--- config.mk ---
export PLATFORM = asap7
export DESIGN_NAME = gray_fifo_ptr
export DESIGN_NICKNAME = d
export VERILOG_FILES = /design/src/rtl/gray_fifo_ptr_pkg.sv /design/src/rtl/gray_decode_n.sv /design/src/rtl/gray_fifo_ptr.sv
export SDC_FILE = /design/constraint.sdc
export NUM_CORES = 1
export LEC_CHECK = 0
export BUFFER_PORTS_ARGS = -buffer_cell BUFx2_ASAP7_75t_R
export CAP_MARGIN = 40
export CORE_MARGIN = 1
export CORE_UTILIZATION = 54
export CORNER = WC
export CTS_CLUSTER_DIAMETER = 50
export DETAILED_ROUTE_END_ITERATION = 7
export HOLD_SLACK_MARGIN = 3.0
export PLACE_DENSITY = 0.79
export REMOVE_ABC_BUFFERS = 1
export SLEW_MARGIN = 5
export SYNTH_ARGS = -nofsm -noshare
export SYNTH_HDL_FRONTEND = slang
export SYNTH_HIERARCHICAL = 1
export SYNTH_MINIMUM_KEEP_SIZE = 0
export SYNTH_SLANG_ARGS = --single-unit
--- constraint.sdc ---
# times in ps, capacitances in fF
create_clock -name clk -period 980 [get_ports clk]
set_input_delay 196 -clock clk [delete_from_list [all_inputs] [get_ports clk]]
set_output_delay 196 -clock clk [all_outputs]
set_load 5 [all_outputs]
--- src/rtl/gray_fifo_ptr_pkg.sv ---
// Shared constants and helpers for the Gray-coded FIFO pointer block.
package gray_fifo_ptr_pkg;

  localparam int DEFAULT_ADDR_WIDTH  = 5;
  localparam int DEFAULT_SYNC_STAGES = 2;

  // A pointer carries one extra wrap bit above the RAM address.
  function automatic int ptr_width(input int addr_width);
    return addr_width + 1;
  endfunction

endpackage

--- src/rtl/gray_decode_n.sv ---
// Combinational Gray-to-binary decoder of arbitrary width.
module gray_decode_n #(
  parameter int WIDTH = 6
) (
  input  logic [WIDTH-1:0] gray_i,
  output logic [WIDTH-1:0] bin_o
);

  // Each binary bit is the XOR of its Gray bit and every Gray bit above it.
  for (genvar gi = 0; gi < WIDTH; gi++) begin : g_bit
    assign bin_o[gi] = ^gray_i[WIDTH-1:gi];
  end

endmodule

--- src/rtl/gray_fifo_ptr.sv ---
// One side of an asynchronous FIFO: local binary/Gray pointer, synchroniser
// for the remote Gray pointer and the registered full (write role) or
// empty (read role) flag.
// Optional feature: define GRAY_FIFO_PTR_LEVEL_EN to add the level output.
// SYNC_STAGES must lie in 2..4.
module gray_fifo_ptr
  import gray_fifo_ptr_pkg::*;
#(
  parameter int ADDR_WIDTH  = DEFAULT_ADDR_WIDTH,
  parameter int SYNC_STAGES = DEFAULT_SYNC_STAGES,
  parameter int WRITE_SIDE  = 1
) (
  input  logic                  clk,
  input  logic                  rst_n,
  input  logic                  inc,
  input  logic [ADDR_WIDTH:0]   remote_gray,
  output logic [ADDR_WIDTH-1:0] addr,
  output logic [ADDR_WIDTH:0]   ptr_gray,
  output logic                  flag
`ifdef GRAY_FIFO_PTR_LEVEL_EN
  ,
  output logic [ADDR_WIDTH:0]   level
`endif
);

  localparam int PW = ptr_width(ADDR_WIDTH);

  // Full means the remote pointer is exactly one lap behind: in Gray code
  // that is the two top bits inverted, the rest equal. For PW=2 this mask
  // covers both bits.
  localparam logic [PW-1:0] FULL_MASK = PW'(3) << (PW - 2);

  // Write side starts not-full, read side starts empty.
  localparam logic FLAG_RST = (WRITE_SIDE != 0) ? 1'b0 : 1'b1;

  logic [PW-1:0]                  ptr_bin_q, ptr_bin_d;
  logic [PW-1:0]                  ptr_gray_q, ptr_gray_d;
  logic                           flag_q, flag_d;
  logic [SYNC_STAGES-1:0][PW-1:0] sync_q;
  logic [PW-1:0]                  sync_gray;
  logic                           accept;

  assign sync_gray = sync_q[SYNC_STAGES-1];
  assign accept    = inc & ~flag_q;

  // Next pointer: advance by one on an accepted increment, wrapping naturally.
  always_comb begin
    ptr_bin_d = ptr_bin_q;
    if (accept) begin
      ptr_bin_d = ptr_bin_q + PW'(1);
    end
    ptr_gray_d = ptr_bin_d ^ (ptr_bin_d >> 1);
  end

  // Flag is evaluated against the pointer value it will sit beside next cycle.
  always_comb begin
    flag_d = 1'b0;
    if (WRITE_SIDE != 0) begin
      flag_d = (ptr_gray_d == (sync_gray ^ FULL_MASK));
    end else begin
      flag_d = (ptr_gray_d == sync_gray);
    end
  end

  // Local pointer and flag registers.
  always_ff @(posedge clk or negedge rst_n) begin
    if (!rst_n) begin
      ptr_bin_q  <= '0;
      ptr_gray_q <= '0;
      flag_q     <= FLAG_RST;
    end else begin
      ptr_bin_q  <= ptr_bin_d;
      ptr_gray_q <= ptr_gray_d;
      flag_q     <= flag_d;
    end
  end

  // Remote pointer synchroniser; stage 0 samples the asynchronous input.
  always_ff @(posedge clk or negedge rst_n) begin
    if (!rst_n) begin
      sync_q <= '0;
    end else begin
      sync_q <= {sync_q[SYNC_STAGES-2:0], remote_gray};
    end
  end

  assign addr     = ptr_bin_q[ADDR_WIDTH-1:0];
  assign ptr_gray = ptr_gray_q;
  assign flag     = flag_q;

`ifdef GRAY_FIFO_PTR_LEVEL_EN
  logic [PW-1:0] sync_bin;

  gray_decode_n #(
    .WIDTH(PW)
  ) u_sync_decode (
    .gray_i(sync_gray),
    .bin_o (sync_bin)
  );

  // Occupancy as seen from this side, modulo the pointer range.
  assign level = (WRITE_SIDE != 0) ? (ptr_bin_q - sync_bin) : (sync_bin - ptr_bin_q);
`endif

endmodule
## Word level (Yosys, flattened, before mapping)

Index checks and enable logic that the tools add are counted.

| cells by class | value |
|---|---|
| multipliers | 0 |
| reduce and logical (&&, ||, !) cells | 0 |
| div/mod/pow operators | 0 |
| $add $sub $neg | 1 |
| shift operators | 0 |
| muxes and demuxes | 1 |
| order comparisons | 0 |
| bitwise operators | 4 |
| equal/unequal tests | 1 |

Operators by type and width:

| cell | count |
|---|---|
| $add A6 B1 Y6 const B | 1 |
| $eq A6 B6 Y1 | 1 |
| $mux W6 | 1 |
| $xor A6 B5 Y6 | 1 |
| $not A2 Y2 | 1 |
| $and A1 B1 Y1 | 1 |
| $not A1 Y1 | 1 |

| storage, ports and cells | value |
|---|---|
| bits of input ports | 9 |
| ROM bits | 0 |
| output and inout port bits | 12 |
| memories kept | 0 |
| bits in latches | 0 |
| memory bits (writable) | 0 |
| word-level logic and storage cells | 12 |
| bits in registers | 25 |

## Longest topological paths before layout

Gate-level depths: netlist (run 1).

| logic depth | value |
|---|---|
| depth in word-level cells | 5 |
| mapped depth | 6 |
| mapped depth without buffers | 5 |

## Worst setup path after synthesis (run 1)

No wires, ideal clock.

| timing path | value |
|---|---|
| path type | input to register |
| start | input port inc |
| end | register flag_q, in the netlist flag |
| setup slack | 510.5 ps |
| required time | 943.2 ps |
| buffers on the path | 0 |
| stages on the path | 5 |
| setup time | 36.8 ps |
| data arrival time | 432.7 ps |
| path through | NAND2x2 -> OA31x2 -> XNOR2x2 -> XNOR2x2 -> AND5x1 |

| on the way | value |
|---|---|
| word-level cells in the longest chain between the ends | 4 |

Ends and longest elaborated chain:

| what | RTL line | RTL |
|---|---|---|
| from (decl) | gray_fifo_ptr.sv:15 | `input logic inc,` |
| $and A1 B1 Y1 | gray_fifo_ptr.sv:44 | `assign accept = inc & ~flag_q;` |
| $mux W6 | gray_fifo_ptr.sv:49 | `if (accept) begin` |
| $xor A6 B5 Y6 | gray_fifo_ptr.sv:52 | `ptr_gray_d = ptr_bin_d ^ (ptr_bin_d >> 1);` |
| named net ptr_gray_d[4] | gray_fifo_ptr.sv:37 | `logic [PW-1:0] ptr_gray_q, ptr_gray_d;` |
| $eq A6 B6 Y1 | gray_fifo_ptr.sv:59 | `flag_d = (ptr_gray_d == (sync_gray ^ FULL_MASK));` |
| named net flag_d | gray_fifo_ptr.sv:38 | `logic flag_q, flag_d;` |
| to (signal assigned) | gray_fifo_ptr.sv:74 | `flag_q <= flag_d;` |
| to (decl) | gray_fifo_ptr.sv:38 |  |

The timed path passes the listed nets, and every way through them passes these cells.

## Worst setup path in the final report (run 1)

| timing path | value |
|---|---|
| start | register ptr_bin_q[1] |
| end | output port addr[1] |

RTL lines:

| what | RTL line | RTL |
|---|---|---|
| from (decl) | gray_fifo_ptr.sv:36 | `logic [PW-1:0] ptr_bin_q, ptr_bin_d;` |
| from (signal assigned) | gray_fifo_ptr.sv:72 | `ptr_bin_q <= ptr_bin_d;` |
| to (decl) | gray_fifo_ptr.sv:17 | `output logic [ADDR_WIDTH-1:0] addr,` |

No word-level cell between the ends.

==> key figures, run 1 <==
Logic synthesis
  – Avg Cell Area, Syn: 0.175 sq um
  – Synth area leader: DFFASRHQNx1
  – Synth top area cells: DFFASRHQNx1, XNOR2x2, INVx1
  – Seq/Total Area, Yosys: 59.7%
  – Synth Register Bits: 24
  – Post-synth cell types: 21
  – Top cell type's share of synthesized area: 59.7%
  – Ys Warns: 32
  – Mapped cell area: 15.2 sq um
  – Post-Synthesis Cells: 87

CTS
  – Post-CTS Hold Buffers: 0
  – H-tree depth: 1
  – Sink Count: 24
  – CTS tree: built
  – Clock tree buffer depth: 2
  – Post-cts resize count: 0
  – Worst-Skew Late Latency: 71 ps
  – Postcts setup bufs: 0
  – TritonCTS buffer count: 3
  – Root buf cell: BUFx2
  – Clk pin slew, worst setup/hold paths: 58 ps

Detailed routing
  – Vias per cell: 4.78
  – Residual DRC: 0
  – 1st-iter DRT viols: 38
  – Drt pass-1 iters: 2
  – WL/cell: 1.13 microns
  – Antenna viol nets, final: 0
  – Via total after detailed routing: 813
  – Detailed Route WL: 192 microns

Setup path
  – RR Startpoint: ptr_bin_q[1]
  – R2R depth: 5
  – Critical path's slowest cell: DFFASRHQNx1
  – Crit Path Max Fanout: 9
  – R2R Setup Slk: 542 ps
  – CP delay by family, top: flip-flops
  – RR Endpoint: flag
  – Critical Path, Cell by Cell: INVx1, BUFx2
  – Buffers plus inverters on the worst setup path: 2
  – Worst Setup Start Kind: flop
  – CP max stage delay: 147 ps
  – Worst setup EP type: output port
  – Critical path arrival: 319 ps
  – Worst EP required: 784 ps
  – Worst path depth: 2
  – Crit path kind: reg -> out

Pwr
  – Seq pwr share: 35.8%
  – Leak pwr: 0.145 uW
  – P_int: 61.0 uW
  – Logic pwr share: 52.5%
  – PwrDens: 5240 mW/mm^2
  – Sw Share: 38.3%
  – Sw Pwr: 37.9 uW
  – Total power: 99.1 uW
  – VDD IR-drop max: 2760 uV
  – Share of total power in the clock network: 11.6%

Final layout
  – Layout area overhead: 24.1%
  – Antenna Cells: 0
  – Commonest cells after routing, fill and taps aside: DFFASRHQNx1, TIEHIx1, BUFx2
  – FILL cells: 133
  – Post-layout util: 70.4%
  – Share of cells above drive strength 1: 35.6%
  – Layout Nets: 142
  – Final instance area: 18.9 sq um
  – Cell Count, Final, Fillers Out: 170

Floorplan
  – Die W: 7.31 microns
  – Initial Util: 56.7%
  – Die area: 53.5 sq um
  – Die Ht: 7.31 microns
  – Site row count: 19
  – Io pins: 21
  – Core footprint: 26.9 sq um

Job
  – MaxCap Viol Count: 0

Placed design
  – Placed cell areas: 18.5 sq um
  – Placed instance count: 166
  – PortBufs: 20
  – GPL Wtd Cong: 0.476
  – DP Wirelength: 158 microns

STA
  – Final period utilization: 52.5%
  – Final setup skew: 6.80 ps
  – Final setup TNS: 0 ps
  – Fin. Hold Viols: 0
  – Final setup vio count: 0
  – Max Transition Viols Final: 0
  – Slew at the pin closest to its max-slew limit: 152 ps
  – Slew HR: 52.5%
  – Minimum clock period: 515 ps
  – RSZ-0062 raised after global routing: no
  – Highest clock rate: 1.94 GHz

Global routing
  – Vias in the first global route: 745
  – Largest net degree at the start of global routing: 25
  – GRT Resource Usage Total: 4.94%
  – GRT Residual Overflow: 0
  – First-pass GRT wire length: 316 microns

Min path
  – Worst min-delay path class: reg -> reg
  – Hold worst-path end: sync_gray[3]
  – Hold depth: 1
  – Hold path start: sync_q[3]

Run status
  – Status: finished, final reports clean
power groups by stage:
stage	Sequential (uW)	Combinational, uW	Clock (uW)
final	35.5	52.1	11.5
after global routing	36.1	54.3	12.5
after CTS	35.6	52.6	11.8
after detailed placement	36.2	52.5	0
after global placement	36.1	51.7	0
after floorplan	35.5	43.1	0
per-stage QoR:
step / worst slack (ps) / hold slack [ps]
floorplan: 510 / 67.2
global placement: 470 / 67.4
detailed placement: 463 / 68.9
CTS: 463 / 66.9
global route: 452 / 68.7
finish: 465 / 66.5
sequential cells by signal, summed over array words and instances, names as in the netlist:
name and count:
ptr_bin_q 6, sync_gray 6, sync_q 6, flag 1
ptr_gray 5
cells in the mapped netlist:
master,number
AND2x2,3
AND3x1,2
AND4x1,1
AND5x1,1
AO21x1,1
AO221x1,1
BUFx6f,2
DFFASRHQNx1,24
INVx1,21
NAND2x1,1
NAND2x2,1
NOR2x1,5
OA21x2,3
OA31x2,1
OR2x2,2
OR3x1,1
OR4x1,1
TIEHIx1,1
XNOR2x1,2
XNOR2x2,12
XOR2x2,1
kinds of logic after synthesis:
| logic type | share of synthesized area (%) |
|---|---|
| buffers and inverters | 7.94 |
| AO/OA/AOI/OAI | 4.98 |
| other | 0.287 |
| AND/OR/NAND/NOR | 11.1 |
| flip-flops | 59.7 |
| XOR/XNOR | 16.0 |
layer usage:
layer  vias up  routed length (microns)  GRT usage (%)
M7           -                        0              0
M6           0                        0              0
M5           0                       11           2.82
M4          13                       19           2.60
M3          39                       98           10.0
M2         443                       63           8.98
M1         318                        -              -
cell type report:
cell class	count	area, sq um	share of cell area [%]
clock buffers	4	0.394	2.08
inverters	21	0.919	4.86
multi-input cells	39	4.88	25.8
flip-flops and latches	24	9.10	48.1
well taps	38	1.11	5.86
tie cells	24	1.05	5.55
repair buffers	20	1.46	7.71
worst register-to-register path: stages (launching register included):
cell         delay [ps]
DFFASRHQNx1         147
OR3x1                72
OR4x1                70
XNOR2x1              30
XNOR2x1              37
AND5x1               63
worst max-delay path by stage:
stage / start / endpoint / slack [ps]
after floorplan: inc / flag / 510
after global placement: inc / flag / 470
after detailed placement: inc / flag / 463
after CTS: ptr_bin_q[1] / addr[1] / 463
after global routing: ptr_bin_q[1] / addr[1] / 452
final: ptr_bin_q[1] / addr[1] / 465
Note: power is estimated with default switching activity, not from simulation.
==> run 2, diff against run 1 <==
Settings changed: ABC_AREA set to 1, CORE_UTILIZATION 54 to 51, PLACE_DENSITY 0.79 to 0.77.
Clock period 980 ps to 460 ps, I/O delays scaled along.
==> run 2 against run 1 <==
Effect of this change: flip-flop and latch count stayed put; critical path type unchanged; core utilization down 7.0 points; highest routed layer unchanged; largest power group unchanged; global-route usage increased by 0.22 points; final area rose by 19%; via count rose by 33%; sequential power up 110%; clock-buffer cell count is the same.
==> key figures, run 2 <==
CTS
  – CTS tree: built (unchanged)
  – TritonCTS buffer count: 3 (unchanged)
  – Clock tree buffer depth: 2 (unchanged)
  – Post-cts resize count: 0 (unchanged)
  – Clk pin slew, worst setup/hold paths: 65 ps (was 58 ps)
  – H-tree depth: 1 (unchanged)
  – Sink Count: 24 (unchanged)
  – Worst-Skew Late Latency: 73 ps (was 71 ps)
  – Root buf cell: BUFx2 (unchanged)

Setup path
  – Crit path kind: reg -> out (unchanged)
  – Critical path arrival: 326 ps (was 319 ps)
  – Worst setup EP type: output port (unchanged)
  – R2R depth: 7 (was 5)
  – Worst EP required: 368 ps (was 784 ps)
  – RR Startpoint: flag (was ptr_bin_q[1])
  – R2R Setup Slk: 57 ps (was 542 ps)
  – Crit Path Max Fanout: 5 (was 9)
  – RR Endpoint: flag (unchanged)
  – Worst Setup Start Kind: flop (unchanged)

Min path
  – Worst min-delay path class: in -> reg (was reg -> reg)
  – Hold worst-path end: sync_q[2] (was sync_gray[3])
  – Hold path start: remote_gray[2] (was sync_q[3])
  – Hold depth: 1 (unchanged)

Final layout
  – Antenna Cells: 0 (unchanged)
  – Layout Nets: 183 (was 142)
  – Commonest cells after routing, fill and taps aside: BUFx2, INVx1, DFFASRHQNx1, TIEHIx1, NAND2x1 (was DFFASRHQNx1, TIEHIx1, BUFx2)
  – Commonest non-fill, non-tap cell in the layout: BUFx2
  – Share of cells above drive strength 1: 28.3% (was 35.6%)
  – Cell Count, Final, Fillers Out: 217 (was 170)
  – Layout area overhead: 21.3% (was 24.1%)

Global routing
  – GRT Residual Overflow: 0 (unchanged)
  – First-pass GRT wire length: 433 microns (was 316 microns)
  – Largest net degree at the start of global routing: 25 (unchanged)
  – GRT Resource Usage Total: 5.16% (was 4.94%)
  – Vias in the first global route: 1051 (was 745)

Run status
  – Status: finished, final reports clean (unchanged)

Detailed routing
  – Antenna viol nets, final: 0 (unchanged)
  – Vias per cell: 4.97 (was 4.78)
  – Drt pass-1 iters: 2 (unchanged)
  – Detailed Route WL: 247 microns (was 192 microns)
  – 1st-iter DRT viols: 19 (was 38)
  – Residual DRC: 0 (unchanged)
  – WL/cell: 1.14 microns (was 1.13 microns)
  – Via total after detailed routing: 1078 (was 813)

Floorplan
  – Die W: 8.04 microns (was 7.31 microns)
  – Io pins: 21 (unchanged)
  – Site row count: 22 (was 19)
  – Core footprint: 35.6 sq um (was 26.9 sq um)
  – Initial Util: 52.3% (was 56.7%)
  – Die Ht: 8.04 microns (was 7.31 microns)
  – Die area: 64.6 sq um (was 53.5 sq um)

STA
  – Final setup TNS: 0 ps (unchanged)
  – Hold Slack: 9.98 ps (was 66.5 ps)
  – Final setup vio count: 0 (unchanged)
  – Slew at the pin closest to its max-slew limit: 158 ps (was 152 ps)
  – Highest clock rate: 2.39 GHz
  – Max Transition Viols Final: 0 (unchanged)
  – Final setup skew: 9.20 ps (was 6.80 ps)
  – Minimum clock period: 418 ps
  – Fin. Hold Viols: 0 (unchanged)
  – RSZ-0062 raised after global routing: no (unchanged)
  – Slew HR: 50.5% (was 52.5%)
  – Final period utilization: 90.8%

Logic synthesis
  – Ys Warns: 32 (unchanged)
  – Seq/Total Area, Yosys: 48.9% (was 59.7%)
  – Largest family of logic cells by synthesized area: simple AND/OR/NAND/NOR gates (was XOR/XNOR gates)
  – Mapped cell area: 18.6 sq um (was 15.2 sq um)
  – Post-synth top cells: INVx1, DFFASRHQNx1, NAND2x1, NOR2x1, OAI21x1 (was DFFASRHQNx1, INVx1, XNOR2x2, NOR2x1)
  – Most numerous cell in the Yosys netlist: INVx1 (was DFFASRHQNx1)
  – Post-Synthesis Cells: 122 (was 87)
  – Synth async-reset ratio: 100% (unchanged)
  – Xor-xnor portion of the synthesized cell area: 3.53% (was 16.0%)
  – Synth top area cells: DFFASRHQNx1, NAND2x1, OAI21x1 (was DFFASRHQNx1, XNOR2x2, INVx1)
  – Adder-Cell Fraction of Synth Area: 0% (unchanged)
  – Top cell type's share of synthesized area: 48.9% (was 59.7%)
  – Avg Cell Area, Syn: 0.152 sq um (was 0.175 sq um)
  – Post-synthesis compound-gate area fraction: 13.3% (was 4.98%)
  – Area share of and/or/nand/nor cells after synthesis: 21.9% (was 11.1%)
  – Ys flop type: DFFASRHQNx1 (unchanged)
  – Post-synth cell types: 23 (was 21)
  – Synth Register Bits: 24 (unchanged)
  – Synth area leader: DFFASRHQNx1 (unchanged)

Pwr
  – PwrDens: 10500 mW/mm^2 (was 5240 mW/mm^2)
  – Leak pwr: 0.172 uW (was 0.145 uW)
  – VDD IR-drop max: 3040 uV (was 2760 uV)

Job
  – MaxCap Viol Count: 0 (unchanged)

Placed design
  – DP Wirelength: 206 microns (was 158 microns)
  – Placed instance count: 208 (was 166)
  – PortBufs: 20 (unchanged)
  – GPL Wtd Cong: 0.478 (was 0.476)
run 2: cell count changes after synthesis, sizes merged, moves of 3 or more:
cell and change:
INV +10, NAND3 +3, XNOR2 -14, NOR2 +8, NAND2 +14, OAI21 +10, AOI21 +8, XOR2 +3
run 2: area by class of cell:
| class | count | area [sq um] |
|---|---|---|
| Clock buffer | 4 | 0.394 |
| Fill cell | 186 | 13.0 |
| Inverter | 31 | 1.49 |
| Multi-Input combinational cell | 62 | 7.22 |
| Sequential cell | 24 | 9.10 |
| Tap cell | 44 | 1.28 |
| Tie cell | 24 | 1.05 |
| Timing Repair Buffer | 28 | 2.04 |
run 2: stage by stage:
stage                     utilization [%]  total power [uW]  worst slack (ps)  area (sq um)
after global placement               61.3               210              69.3          21.8
after floorplan                         -               186              48.3          18.9
after CTS                            62.4               237              42.3          22.2
after global routing                 63.4               245              31.4          22.6
after detailed placement             61.3               213              59.7          21.8
final                                63.4               236              42.2          22.6
run 2: layer usage:
layer / part of all wire, % / wire, microns / global-route usage (%)
M7: 0 / 0 / 0
M6: 0 / 0 / 0
M5: 3.6 / 9 / 2.18
M2: 36 / 89 / 9.97
M4: 6.9 / 17 / 2.14
M3: 53 / 131 / 11.0
run 2: worst max-delay path by stage:
stage                 start     endpoint  slack, ps  depth (start not counted)
6_report       ptr_bin_q[5]  ptr_gray[5]         42                          2
5_1_grt        ptr_bin_q[5]  ptr_gray[5]         31                          2
4_1_cts        ptr_bin_q[5]  ptr_gray[5]         42                          2
3_5_place_dp           flag         flag         60                          7
3_3_place_gp   ptr_bin_q[0]         flag         69                          9
2_1_floorplan  ptr_bin_q[0]         flag         48                          7
run 2: report_power, final:
part	internal (uW)	total [uW]	leakage, uW	switching [uW]
clock network	11.0	25.3	0.00613	14.3
logic	49.5	135	0.106	85.7
registers	61.9	75.5	0.0599	13.5
run 2: what timing repair did:
item / CTS / global route
hold buffers: 0 / 5
setup buffers: 0 / 0
endpoints found under the hold margin: 0 / 5
run 2: critical path: stages, from the launching register on:
cell	delay [ps]
DFFASRHQNx1	143
INVx1	53
BUFx2	56
run 2: cell families after synthesis:
kind of cell | count (synthesis)
and+or+nand+nor | 37
other | 1
DFF | 24
AOI/OAI and AO/OA | 21
buffers and inverters | 35
xor gates and xnor gates | 4
==> run 3, diff against run 2 <==
Settings changed: ABC_AREA 1 to unset, CORE_UTILIZATION 51 to 49, PLACE_DENSITY 0.77 to 0.75, SETUP_SLACK_MARGIN set to 10.0.
==> run 3 against run 2 <==
Effect of this change: hold slack better by 1.8 ps; maximum frequency up 0.58%; sequential share of layout area up 7.7 points; largest power group unchanged; final area fell by 16%; largest cell class unchanged.
==> key figures, run 3 (synthesis results as in run 1) <==
CTS
  – CTS tree: built (unchanged)
  – Worst-Skew Late Latency: 70 ps (was 73 ps)
  – Sink Count: 24 (unchanged)
  – Root buf cell: BUFx2 (unchanged)
  – Post-CTS Hold Buffers: 0 (unchanged)
  – Postcts setup bufs: 0 (unchanged)
  – Clock tree buffer depth: 2 (unchanged)
  – H-tree depth: 1 (unchanged)
  – TritonCTS buffer count: 3 (unchanged)
  – Clk pin slew, worst setup/hold paths: 56 ps (was 65 ps)
  – Post-cts resize count: 0 (unchanged)

Setup path
  – Crit path kind: reg -> reg (was reg -> out)
  – CP max stage delay: 121 ps (was 143 ps)
  – Worst setup path start: ptr_bin_q[2] (was ptr_bin_q[5])
  – Worst Setup Start Kind: flop (unchanged)
  – RR Endpoint: flag (unchanged)
  – Critical path arrival: 459 ps (was 326 ps)
  – Worst EP required: 503 ps (was 368 ps)
  – Worst setup EP type: flop (was output port)
  – Critical Path, Cell by Cell: OR3x1, OR4x1, XNOR2x1, XNOR2x1, AND5x1 (was INVx1, BUFx2)
  – Crit Path Max Fanout: 4 (was 5)
  – Worst path depth: 5 (was 2)
  – Critical path's slowest cell: DFFASRHQNx1 (unchanged)
  – CP delay by family, top: simple AND/OR/NAND/NOR gates (was flip-flops)
  – R2R depth: 5 (was 7)
  – R2R Setup Slk: 45 ps (was 57 ps)
  – Most used cell, CP: XNOR2x1
  – RR Startpoint: ptr_bin_q[2] (was flag)
  – Buffers plus inverters on the worst setup path: 0 (was 2)

Detailed routing
  – M3 WL post-DR: 108 microns (was 131 microns)
  – WL/cell: 1.13 microns (was 1.14 microns)
  – Via total after detailed routing: 840 (was 1078)
  – 1st-iter DRT viols: 16 (was 19)
  – Drt pass-1 iters: 3 (was 2)
  – Routed wl M4: 23 microns (was 17 microns)
  – Antenna viol nets, final: 0 (unchanged)
  – DRT M2 WL: 58 microns (was 89 microns)
  – Detailed Route WL: 196 microns (was 247 microns)
  – Residual DRC: 0 (unchanged)
  – Vias per cell: 4.86 (was 4.97)

Placed design
  – Post-Place Worst Slack: 48.9 ps (was 59.7 ps)
  – PortBufs: 20 (unchanged)
  – DP Wirelength: 163 microns (was 206 microns)
  – GPL Wtd Cong: 0.466 (was 0.478)

Pwr
  – PwrDens: 10900 mW/mm^2 (was 10500 mW/mm^2)
  – VDD IR-drop max: 7210 uV (was 3040 uV)
  – Leak pwr: 0.143 uW (was 0.172 uW)

Final layout
  – Layout Nets: 144 (was 183)
  – Antenna Cells: 0 (unchanged)
  – Commonest cells after routing, fill and taps aside: BUFx2, DFFASRHQNx1, TIEHIx1 (was BUFx2, INVx1, DFFASRHQNx1, TIEHIx1, NAND2x1)
  – Commonest non-fill, non-tap cell in the layout: BUFx2 (unchanged)
  – Share of cells above drive strength 1: 36.1% (was 28.3%)
  – FILL cells: 148 (was 186)
  – Layout area overhead: 24.3% (was 21.3%)

Global routing
  – GRT Residual Overflow: 0 (unchanged)
  – Largest net degree at the start of global routing: 25 (unchanged)
  – GRT Resource Usage Total: 4.62% (was 5.16%)
  – First-pass GRT wire length: 343 microns (was 433 microns)
  – Vias in the first global route: 826 (was 1051)

STA
  – Worst Setup Slack, final: 44.7 ps (was 42.2 ps)
  – Final period utilization: 90.3% (was 90.8%)
  – Max Transition Viols Final: 0 (unchanged)
  – Final setup skew: 6.72 ps (was 9.20 ps)
  – Minimum clock period: 415 ps (was 418 ps)
  – Final setup vio count: 0 (unchanged)
  – Final setup TNS: 0 ps (unchanged)
  – Slew at the pin closest to its max-slew limit: 153 ps (was 158 ps)
  – Highest clock rate: 2.41 GHz (was 2.39 GHz)
  – Hold Slack: 11.7 ps (was 9.98 ps)
  – Slew HR: 52.1% (was 50.5%)
  – RSZ-0062 raised after global routing: no (unchanged)
  – Fin. Hold Viols: 0 (unchanged)

Job
  – MaxCap Viol Count: 0 (unchanged)

Run status
  – Status: finished, final reports clean (unchanged)

Min path
  – Hold depth: 1 (unchanged)
  – Hold path start: remote_gray[0] (was remote_gray[2])
  – Hold worst-path end: sync_q[0] (was sync_q[2])
  – Worst min-delay path class: in -> reg (unchanged)

Floorplan
  – Die Ht: 7.58 microns (was 8.04 microns)
  – Io pins: 21 (unchanged)
  – Site row count: 20 (was 22)
  – Core footprint: 29.7 sq um (was 35.6 sq um)
  – Initial Util: 51.2% (was 52.3%)
  – Die W: 7.58 microns (was 8.04 microns)
  – Die area: 57.4 sq um (was 64.6 sq um)
==> run 3: layout make-up <==
| type | instances | area [sq um] | area share [%] |
|---|---|---|---|
| clock buffers | 3 | 0.219 | 1.15 |
| inverters | 21 | 0.919 | 4.85 |
| multi-input cells | 39 | 4.88 | 25.8 |
| flip-flops and latches | 24 | 9.10 | 48.0 |
| well taps | 40 | 1.17 | 6.16 |
| tie cells | 24 | 1.05 | 5.54 |
| repair buffers | 22 | 1.60 | 8.47 |
==> run 3: stage by stage <==
stage	total power, uW	cell area [sq um]	std cells	util [%]
2_1_floorplan	167	16.0	108	-
3_3_place_gp	189	18.7	170	62.9
3_5_place_dp	191	18.7	170	62.9
4_1_cts	209	18.9	173	63.7
5_1_grt	215	18.9	173	63.7
6_report	207	18.9	173	63.7
==> run 3: worst max-delay path by stage <==
stage | endpoint | slack [ps]
2_1_floorplan | flag | 36
3_3_place_gp | flag | 54
3_5_place_dp | flag | 49
4_1_cts | flag | 44
5_1_grt | flag | 35
6_report | flag | 45
==> run 3: layer usage <==
layer | global-route usage, % | vias up | share of wire (%)
M1 | - | 322 | -
M2 | 7.89 | 459 | 30
M3 | 10.4 | 48 | 55
M4 | 2.14 | 11 | 12
M5 | 2.11 | 0 | 3.1
M6 | 0 | 0 | 0
M7 | 0 | - | 0
==> run 3: report_power, final <==
group          switching, uW  internal, uW  total, uW
Clock                   12.8          5.30       18.1
Combinational           59.2          57.3        117
Sequential              9.03          63.3       72.4
